`config.mk`:
```
export PLATFORM = asap7
export DESIGN_NAME = ram_dump_tx
export DESIGN_NICKNAME = d
export VERILOG_FILES = /design/src/rtl/simplecpu_pkg.sv /design/src/rtl/uart_tx_frame.sv /design/src/rtl/ram_dump_tx.sv
export SDC_FILE = /design/constraint.sdc
export NUM_CORES = 1
export LEC_CHECK = 0
export BUFFER_PORTS_ARGS = -buffer_cell BUFx2_ASAP7_75t_R
export CORE_MARGIN = 1
export CORE_UTILIZATION = 35
export CORNER = BC
export CTS_CLUSTER_DIAMETER = 8
export DETAILED_ROUTE_END_ITERATION = 8
export PLACE_DENSITY = 0.56
export SYNTH_ARGS = -nofsm -noshare
export SYNTH_HDL_FRONTEND = slang
export SYNTH_SLANG_ARGS = --single-unit
```
`constraint.sdc`:
```
# times in ps, capacitances in fF
create_clock -name wb_clk_i -period 224 [get_ports wb_clk_i]
set_input_delay 22.4 -clock wb_clk_i [delete_from_list [all_inputs] [get_ports wb_clk_i]]
set_output_delay 22.4 -clock wb_clk_i [all_outputs]
set_load 3 [all_outputs]
```
`src/rtl/simplecpu_pkg.sv`:
```
// Shared constants for the simple CPU: RAM geometry, UART frame shape and the
// read-back sequencer state encoding.
package simplecpu_pkg;

  localparam int ADDR_W = 4;
  localparam int DATA_W = 8;

  localparam logic FRAME_START_BIT = 1'b0;
  localparam logic FRAME_STOP_BIT  = 1'b1;
  localparam int   FRAME_DATA_BITS = 8;

  localparam logic [2:0] ST_IDLE  = 3'd0;
  localparam logic [2:0] ST_FETCH = 3'd1;
  localparam logic [2:0] ST_WAIT  = 3'd2;
  localparam logic [2:0] ST_START = 3'd3;
  localparam logic [2:0] ST_DATA  = 3'd4;
  localparam logic [2:0] ST_STOP  = 3'd5;

endpackage

```
`src/rtl/uart_tx_frame.sv`:
```
// One 8N1 frame serializer: start bit, DATA_W bits LSB first, stop bit.
// frame_done is high during the final cycle of the stop bit.
module uart_tx_frame
  import simplecpu_pkg::*;
#(
  parameter int CLKS_PER_BIT = 16,
  parameter int DATA_W       = 8
) (
  input  logic              clk,
  input  logic              srst,
  input  logic              load,
  input  logic [DATA_W-1:0] data,
  output logic              tx,
  output logic              frame_done
);

  localparam int CW = (CLKS_PER_BIT > 1) ? $clog2(CLKS_PER_BIT) : 1;
  localparam int BW = (DATA_W > 1) ? $clog2(DATA_W) : 1;
  localparam logic [CW-1:0] BAUD_LAST = CW'(CLKS_PER_BIT - 1);
  localparam logic [BW-1:0] BIT_LAST  = BW'(DATA_W - 1);

  logic [2:0]        phase_q, phase_d;
  logic [CW-1:0]     baud_q, baud_d;
  logic [BW-1:0]     bit_q, bit_d;
  logic [DATA_W-1:0] shift_q, shift_d;
  logic              tx_q, tx_d;
  logic              tick;

  assign tick       = (baud_q == BAUD_LAST);
  assign frame_done = (phase_q == ST_STOP) && tick;
  assign tx         = tx_q;

  always_comb begin
    phase_d = phase_q;
    baud_d  = baud_q;
    bit_d   = bit_q;
    shift_d = shift_q;
    tx_d    = tx_q;
    if (load) begin
      phase_d = ST_START;
      baud_d  = '0;
      bit_d   = '0;
      shift_d = data;
      tx_d    = FRAME_START_BIT;
    end else if (phase_q != ST_IDLE) begin
      baud_d = tick ? '0 : baud_q + 1'b1;
      if (tick) begin
        case (phase_q)
          ST_START: begin
            phase_d = ST_DATA;
            tx_d    = shift_q[0];
            shift_d = shift_q >> 1;
          end
          ST_DATA: begin
            if (bit_q == BIT_LAST) begin
              phase_d = ST_STOP;
              tx_d    = FRAME_STOP_BIT;
            end else begin
              bit_d   = bit_q + 1'b1;
              tx_d    = shift_q[0];
              shift_d = shift_q >> 1;
            end
          end
          default: phase_d = ST_IDLE;
        endcase
      end
    end
  end

  always_ff @(posedge clk) begin
    if (srst) begin
      phase_q <= ST_IDLE;
      baud_q  <= '0;
      bit_q   <= '0;
      shift_q <= '0;
      tx_q    <= FRAME_STOP_BIT;
    end else begin
      phase_q <= phase_d;
      baud_q  <= baud_d;
      bit_q   <= bit_d;
      shift_q <= shift_d;
      tx_q    <= tx_d;
    end
  end

endmodule

```
`src/rtl/ram_dump_tx.sv`:
```
// Program RAM read-back: walks a wrap-around address range, fetches each byte
// and sends it out as a UART 8N1 frame.
module ram_dump_tx
  import simplecpu_pkg::*;
#(
  parameter int CLKS_PER_BIT = 16,
  parameter int ADDR_W       = simplecpu_pkg::ADDR_W,
  parameter int DATA_W       = simplecpu_pkg::DATA_W
) (
  input  logic              wb_clk_i,
  input  logic              wb_rst_i,
  input  logic              start_i,
  input  logic [ADDR_W-1:0] first_addr_i,
  input  logic [ADDR_W-1:0] last_addr_i,
  output logic              mem_rd_o,
  output logic [ADDR_W-1:0] mem_addr_o,
  input  logic [DATA_W-1:0] mem_data_i,
  output logic              tx_o,
  output logic              busy_o,
  output logic              done_o,
  output logic [4:0]        byte_cnt_o
);

  logic [2:0]        state_q, state_d;
  logic [ADDR_W-1:0] addr_q, addr_d;
  logic [ADDR_W-1:0] last_q, last_d;
  logic [4:0]        cnt_q, cnt_d;
  logic              busy_q, busy_d;
  logic              done_q, done_d;
  logic              rd_q, rd_d;
  logic              frame_done;

  // The serializer owns the START/DATA/STOP bit timing; the sequencer parks in
  // ST_START until it reports the end of the stop bit.
  uart_tx_frame #(
    .CLKS_PER_BIT(CLKS_PER_BIT),
    .DATA_W      (DATA_W)
  ) u_frame (
    .clk       (wb_clk_i),
    .srst      (wb_rst_i),
    .load      (state_q == ST_WAIT),
    .data      (mem_data_i),
    .tx        (tx_o),
    .frame_done(frame_done)
  );

  always_comb begin
    state_d = state_q;
    addr_d  = addr_q;
    last_d  = last_q;
    cnt_d   = cnt_q;
    busy_d  = busy_q;
    done_d  = 1'b0;
    rd_d    = 1'b0;
    case (state_q)
      ST_IDLE: begin
        if (start_i) begin
          addr_d  = first_addr_i;
          last_d  = last_addr_i;
          cnt_d   = '0;
          busy_d  = 1'b1;
          rd_d    = 1'b1;
          state_d = ST_FETCH;
        end
      end
      ST_FETCH: state_d = ST_WAIT;
      ST_WAIT:  state_d = ST_START;
      ST_START: begin
        if (frame_done) begin
          cnt_d = cnt_q + 1'b1;
          if (addr_q == last_q) begin
            busy_d  = 1'b0;
            done_d  = 1'b1;
            state_d = ST_IDLE;
          end else begin
            addr_d  = addr_q + 1'b1;
            rd_d    = 1'b1;
            state_d = ST_FETCH;
          end
        end
      end
      default: state_d = ST_IDLE;
    endcase
  end

  always_ff @(posedge wb_clk_i) begin
    if (wb_rst_i) begin
      state_q <= ST_IDLE;
      addr_q  <= '0;
      last_q  <= '0;
      cnt_q   <= '0;
      busy_q  <= 1'b0;
      done_q  <= 1'b0;
      rd_q    <= 1'b0;
    end else begin
      state_q <= state_d;
      addr_q  <= addr_d;
      last_q  <= last_d;
      cnt_q   <= cnt_d;
      busy_q  <= busy_d;
      done_q  <= done_d;
      rd_q    <= rd_d;
    end
  end

  assign mem_rd_o   = rd_q;
  assign mem_addr_o = addr_q;
  assign busy_o     = busy_q;
  assign done_o     = done_q;
  assign byte_cnt_o = cnt_q;

endmodule
```
* Yosys cells after proc, flatten, opt, wreduce, memory -nomap -nowiden
Index checks and enable logic that the tools add are counted.
** Word-level totals
- Output and inout port bits :: 13
- Logic and storage cells :: 91
- Register bits after elaboration :: 38
** Cells by class
- Reduce and logical (&&, ||, !) cells :: 19
- Bitwise operators :: 3
- Eq/ne operators :: 16
- Multiplexer cells :: 36
- $add $sub $neg :: 4
** Operator list (number)
- $mux W8 :: 4
- $mux W4 :: 4
- $pmux W8 S2 :: 1
- $reduce_and A4 Y1 :: 4
- $mux W1 :: 12
- $pmux W3 S4 :: 1
- $reduce_and A3 Y1 :: 4
- $mux W5 :: 2
- $pmux W5 S2 :: 1
- $eq A3 B2 Y1 const B :: 3
- $eq A3 B3 Y1 const B :: 3
- $mux W3 :: 3
- $add A4 B1 Y4 const B :: 2
- $ne A2 B2 Y1 const B :: 4
- $pmux W4 S2 :: 1
- $mux W2 :: 3
- $pmux W1 S2 :: 3
- $pmux W3 S2 :: 1
- $reduce_bool A2 Y1 :: 3
- $reduce_bool A3 Y1 :: 2
- $add A5 B1 Y5 const B :: 1
- $eq A4 B4 Y1 :: 1
- $eq A4 B4 Y1 const B :: 1
- $reduce_and A2 Y1 :: 2
- 10 further kinds :: 12

* Logic depth before layout (Yosys ltp)
Gate-level depths: netlist of run 1.
- Depth after elaboration :: 6
- Gate-level depth with buffers :: 8
- Depth with buffers taken out :: 5

* Hierarchy
A second synthesis of run 1 with hierarchy kept.
** Second synthesis, totals
- Cell total of the unflattened synthesis :: 202
- Area, all modules :: 26.361 um^2
** By module, submodules not included
- ram_dump_tx :: area an instance 13.778 um^2, cells an instance 108, times used 1
- uart_tx_frame :: area an instance 12.583 um^2, cells an instance 94, times used 1

* Worst setup path before layout of run 1
Ideal clock, no wire load.
- Path kind :: reg2reg
- Start point :: register u_frame.baud_q[3]
- End point :: register cnt_q[2] (netlist: byte_cnt_o[2])
- Arrival time :: 192.9 ps
- Stages on the path, launching flop included :: 7
- Path buffers :: 1
- Setup slack :: 15.8 ps
- Setup time :: 15.3 ps
- Cells stage by stage :: DFFHQNx1 OR4x2 OR5x1 BUFx6f OR3x1 XNOR2x1 AND3x1
** On the way
- Longest elaborated chain between the ends :: 4
** RTL lines
- start, declared :: line uart_tx_frame.sv:23 : logic [CW-1:0] baud_q, baud_d;
- start signal, assigned :: line uart_tx_frame.sv:79 : baud_q <= baud_d;
- $eq A4 B4 Y1 :: line uart_tx_frame.sv:29 : assign tick = (baud_q == BAUD_LAST);
- $logic_and A1 B1 Y1 :: line uart_tx_frame.sv:30 : assign frame_done = (phase_q == ST_STOP) && tick;
- $ne A2 B2 Y1 (no source line)
- $reduce_and A3 Y1 (no source line)
- end signal, assigned :: line ram_dump_tx.sv:99 : cnt_q <= cnt_d;
- end, declared :: line ram_dump_tx.sv:27 : logic [4:0] cnt_q, cnt_d;
No other way between the ends.
A chain may end at the register's enable or synchronous reset.

* Worst setup path in the final report of run 1
- Start point :: register u_frame.baud_q[1]
- End point :: register addr_q[1] (netlist: mem_addr_o[1])
** On the way
- Longest elaborated chain between the ends :: 4
** RTL lines
- $eq A4 B4 Y1 :: line uart_tx_frame.sv:29
- $logic_and A1 B1 Y1 :: line uart_tx_frame.sv:30
- $ne A2 B2 Y1 (no source line)
- $reduce_and A4 Y1 (no source line)
- end signal, assigned :: line ram_dump_tx.sv:97 : addr_q <= addr_d;
- end, declared :: line ram_dump_tx.sv:25 : logic [ADDR_W-1:0] addr_q, addr_d;
No other way between the ends.

==> run metrics, run 1 <==
status completed; footprint of the multi-input gates 15.8 sq um; largest net degree at the start of global routing 19; CP max FO 9; PostCTS Resize Cnt 0; Hold WC Path Type input pin to register; ys async rst share 0%; CP required 250 ps; Yosys reg bits 37; crit path DAT 234 ps; diode count 0; dpl cell area 32.4 sq um; share of layout cells above drive strength 1 36.4%; Mapped Area 28.5 sq um; wire length on M2 210 um; cts bufs inserted 5; Detailed Route Iter0 Violations 60; DR WL M3 240 um; TritonCTS clock tree built; Worst slew margin 72.8%; Period minus WS final 207 ps; grt ovf 0; root buffer cell BUFx2; Die Height 11.0 um; overall power 0.538 mW; Startpoint Class register; Main synth FF type DFFHQNx1; 1st-pass router iterations 2; DRC errors left 0; Ports 32; Vias/cell 6.16; vias in the first global route 1915; DPL Wire Length 369 um; Placeable Area 79.9 sq um; Mapped Cells 217; dpl cells 312; Nets 283; first-pass GRT wire length 861 um; worst-margin pin slew 87.0 ps; clk_skew 2.93 ps; post-synthesis sequential area ratio 37.9%; Rows 33; IO buf count 31; kind of critical path register to register; Netlist cell types 27; Die X 11.0 um; post-CTS setup buffer count 0; Max Buffers Root-to-Sink 2; Initial Utilization 35.7%; max-cap viol count 0; FF/Latch Area 10.8 sq um; Clk Latency, worst-skew pair 39 ps; share of the clock period used by the worst path 92.6%; WL/cell 1.55 um; final std cells w/o fill 330; detailed-route via count 2034; P per Cell Area 15900 nW/um^2; # hold bufs at CTS 7; critical path cell sequence OR4x2 -> OR5x1 -> OR2x2 -> OA211x2 -> AOI211x1; area of the die 121 sq um; # fillers 431; Crit. End Element register; count of final max-slew check failures 0; fin area 33.8 sq um; Synth Net Count 236; VDD IR max 3.51 mV; Setup-failing EPs final 0; Synth warnings 1; global-route total usage across every layer 5.48%; htree depth 2; gp weighted congestion 0.531; slowest stage cell, crit path OR5x1; M4 WL post-DR 42 um; P&R area growth vs syn 18.6%; RSZ-0062 raised after global routing false; Syn Area/Cell 0.131 sq um; Worst-path clk slew 24 ps; setup TNS 0 ps; most common cell after layout, fill and taps aside BUFx2; CTS sink count 37; Peak Freq 4820 MHz; slowest stage delay, CP 54 ps; most frequent cells in the layout 48 x BUFx2, 37 x DFFHQNx1, 22 x INVx1; antenna viol nets, final 0; endpoints failing hold 0; Lkg Pwr 19.8 nW; Post-Route WL 512 um
==> critical path: cells and delay by family (launching register included) <==
| kind | cells | cell delay [ps] |
|---|---|---|
| and+or+nand+nor | 3 | 114 |
| AOI/OAI and AO/OA | 2 | 33 |
| DFF | 1 | 48 |
==> registers in the layout, summed over array words and instances (netlist names) <==
signal and cells:
u_frame.baud_q 4, busy_o 1, byte_cnt_o 5, mem_addr_o 4, state_q 2, u_frame.shift_q 8
u_frame.phase_q 3, u_frame.bit_q 3, last_q 4, done_o 1, u_frame.tx 1, mem_rd_o 1
==> synthesized netlist by cell type, types with 3 or more instances <==
master,instances,area (sq um)
OR3x1,12,1.05
BUFx2,7,0.510
INVx1,22,0.962
OR2x2,6,0.525
XNOR2x2,7,1.12
BUFx6f,3,0.437
OA21x2,5,0.510
DFFHQNx1,37,10.8
AO21x1,10,0.875
NAND2x1,18,1.57
AOI21x1,13,1.52
AND2x2,10,0.875
OAI21x1,6,0.700
OA211x2,10,1.17
AND3x1,15,1.31
AOI211x1,5,0.875
NOR2x1,10,0.875
AO221x1,7,1.02
==> kinds of logic (layout without fill, tap and decap cells) <==
family / after synthesis / count (layout) / share of synthesized area (%)
xor+xnor: 8 / 8 / 4.55
compound gates: 59 / 59 / 24.7
flops: 37 / 37 / 37.9
buf+inv: 32 / 79 / 6.70
simple gates: 81 / 81 / 26.2
==> stage by stage <==
stage / worst slack (ps) / util [%] / hold slack (ps)
3_5_place_dp: 20.2 / 40.6 / 40.0
6_report: 16.6 / 42.3 / 7.76
5_1_grt: 11.5 / 42.3 / 6.04
3_3_place_gp: 21.3 / 40.6 / 39.6
4_1_cts: 17.5 / 41.9 / 0.0919
2_1_floorplan: 15.8 / - / 27.2
==> per-layer routing <==
| metal | share of wire, % | global-route usage (%) | up-vias |
|---|---|---|---|
| M1 | - | - | 848 |
| M2 | 41 | 12.4 | 1067 |
| M3 | 47 | 10.1 | 96 |
| M4 | 8.2 | 2.14 | 23 |
| M5 | 3.7 | 2.25 | 0 |
| M6 | 0 | 0 | 0 |
| M7 | 0 | 0 | - |
==> worst paths after layout <==
kind                startpoint                  to  slack (ps)  depth (start not counted)
min reg2reg   u_frame.bit_q[2]    u_frame.bit_q[2]          41                          1
min              mem_data_i[7]  u_frame.shift_q[7]           8                          3
max          u_frame.baud_q[1]       mem_addr_o[1]          17                          5
max reg2reg  u_frame.baud_q[1]       mem_addr_o[1]          17                          5
==> power by group <==
part	internal (mW)	switching, mW
combinational	0.0633	0.0626
clock	0.0466	0.0813
sequential	0.269	0.0149
==> layout make-up <==
type	instances	share of cell area (%)
clock buffer	7	1.64
inverter	22	2.85
multi-input combinational	148	46.7
sequential	37	31.9
tap	66	5.70
timing repair buffer	50	11.1
(Power assumes the default switching activity.)
==> run 2: changes to the inputs <==
--- a/config.mk
+++ b/config.mk
@@ -9,6 +9,7 @@
 export CORE_MARGIN = 1
 export CORE_UTILIZATION = 35
 export CORNER = BC
+export CTS_BUF_LIST = BUFx4_ASAP7_75t_R
 export CTS_CLUSTER_DIAMETER = 8
 export DETAILED_ROUTE_END_ITERATION = 8
 export PLACE_DENSITY = 0.56
==> run 2 against run 1 <==
Flip-flop and latch count is the same; die area is the same; non-clock buffer count is the same; total power grew 3.9%; utilization grew 0.15 points; sequential share of layout area shrank 0.11 points; first-iteration DRC count shrank 6.7%; setup slack gained 1.7 ps; worst hold slack lost 1.6 ps; combinational power is essentially flat; cell area grew 0.35%; clock-buffer cell count shrank 1; critical path type unchanged.
==> run metrics, run 2 (synthesis gave the netlist of run 1 again) <==
status completed; Die Height 11.0 um; IO buf count 31; Rows 33; DPL Wire Length 369 um; share of the clock period used by the worst path 91.8%; Lkg Pwr 19.9 nW; detailed-route via count 2031; largest net degree at the start of global routing 19; htree depth 2; Crit. End Element register; gp weighted congestion 0.531; TritonCTS clock tree built; CTS sink count 37; most common cell after layout, fill and taps aside BUFx2; setup TNS 0 ps; Post-Route WL 511 um; Worst-path clk slew 16 ps; Max Buffers Root-to-Sink 2; Clk Latency, worst-skew pair 41 ps; CP required 253 ps; first-pass GRT wire length 865 um; CP max FO 9; critical path cell sequence OR4x2 -> OR5x1 -> OR2x2 -> OA211x2 -> AOI211x1; area of the die 121 sq um; endpoints failing hold 0; Flop pwr share 51.1%; RSZ-0062 raised after global routing false; Psw 0.159 mW; PostCTS Resize Cnt 0; count of final max-slew check failures 0; Worst slew margin 72.8%; cts bufs inserted 5; Comb pwr share 22.5%; max-cap viol count 0; grt ovf 0; # hold bufs at CTS 11; Die X 11.0 um; crit path DAT 235 ps; post-CTS setup buffer count 0; DRC errors left 0; largest register by flop count u_frame.shift_q; global-route total usage across every layer 5.45%; Vias/cell 6.15; VDD IR max 3.88 mV; clk_skew 2.23 ps; most frequent cells in the layout 42 x BUFx2, 37 x DFFHQNx1, 22 x INVx1; slowest stage delay, CP 54 ps; clock power share 26.4%; share of layout cells above drive strength 1 36.4%; Initial Utilization 35.7%; max reg flops 8; P per Cell Area 16500 nW/um^2; sw frac 28.5%; slowest stage cell, crit path OR5x1; Ports 32; worst-margin pin slew 87.2 ps; Placeable Area 79.9 sq um; Period minus WS final 206 ps; diode count 0; vias in the first global route 1961; P&R area growth vs syn 19.0%; Startpoint Class register; WL/cell 1.55 um; kind of critical path register to register; Detailed Route Iter0 Violations 56; Hold WC Path Type input pin to register; root buffer cell BUFx4; Nets 283; overall power 0.559 mW; Setup-failing EPs final 0; crit path buf inv count 0; internal power 0.399 mW; 1st-pass router iterations 2; Peak Freq 4860 MHz; antenna viol nets, final 0; crit-path leading delay family simple AND/OR/NAND/NOR gates
==> run 2: cell count changes in the layout (fill, tap and decap cells not counted), sizes merged <==
cell,before,now
BUF,57,56
INV,22,23
==> run 2: worst register-to-register path, stage delays in order, from the launching register on <==
cell and delay [ps]:
DFFHQNx1 46, OR4x2 35, OR5x1 54, OR2x2 26, OA211x2 23, AOI211x1 10
==> run 2: worst paths after layout <==
check,from,end,slack [ps],cells past startpoint
worst min register to register,u_frame.bit_q[2],u_frame.bit_q[2],40,1
worst max-delay path,u_frame.baud_q[1],mem_addr_o[1],18,5
worst min-delay path,mem_data_i[7],u_frame.shift_q[7],6,3
worst max register to register,u_frame.baud_q[1],mem_addr_o[1],18,5
==> run 2: layout make-up <==
class / instances / area [sq um]
fillers: 430 / 46.0
multi-input cells: 148 / 15.8
flip-flops and latches: 37 / 10.8
repair buffers: 50 / 3.76
well taps: 66 / 1.92
inverters: 22 / 0.962
clock buffers: 6 / 0.612
clock inverters: 1 / 0.0583
==> run 2: power groups by stage <==
stage          combinational (mW)  sequential (mW)  clock [mW]
3_3_place_gp                0.123            0.294           0
5_1_grt                     0.132            0.286       0.157
2_1_floorplan              0.0976            0.293           0
4_1_cts                     0.127            0.285       0.150
3_5_place_dp                0.122            0.294           0
6_report                    0.126            0.285       0.147
==> run 2: layer usage <==
metal	up-vias	routed length (um)	GRT usage (%)
M1	848	-	-
M2	1066	210	12.2
M3	94	241	10.3
M4	23	40	2.30
M5	0	17	1.95
M6	0	0	0
M7	-	0	0
==> run 2: stage by stage <==
stage,std cells,setup WS [ps],hold slack (ps),util (%),area [sq um]
after floorplan,217,15.8,27.2,-,28.5
after global placement,312,21.3,39.6,40.6,32.4
after detailed placement,312,20.2,40.0,40.6,32.4
after CTS,330,19.0,6.25,42.4,33.9
after global routing,330,12.9,5.45,42.4,33.9
final,330,18.3,6.13,42.4,33.9
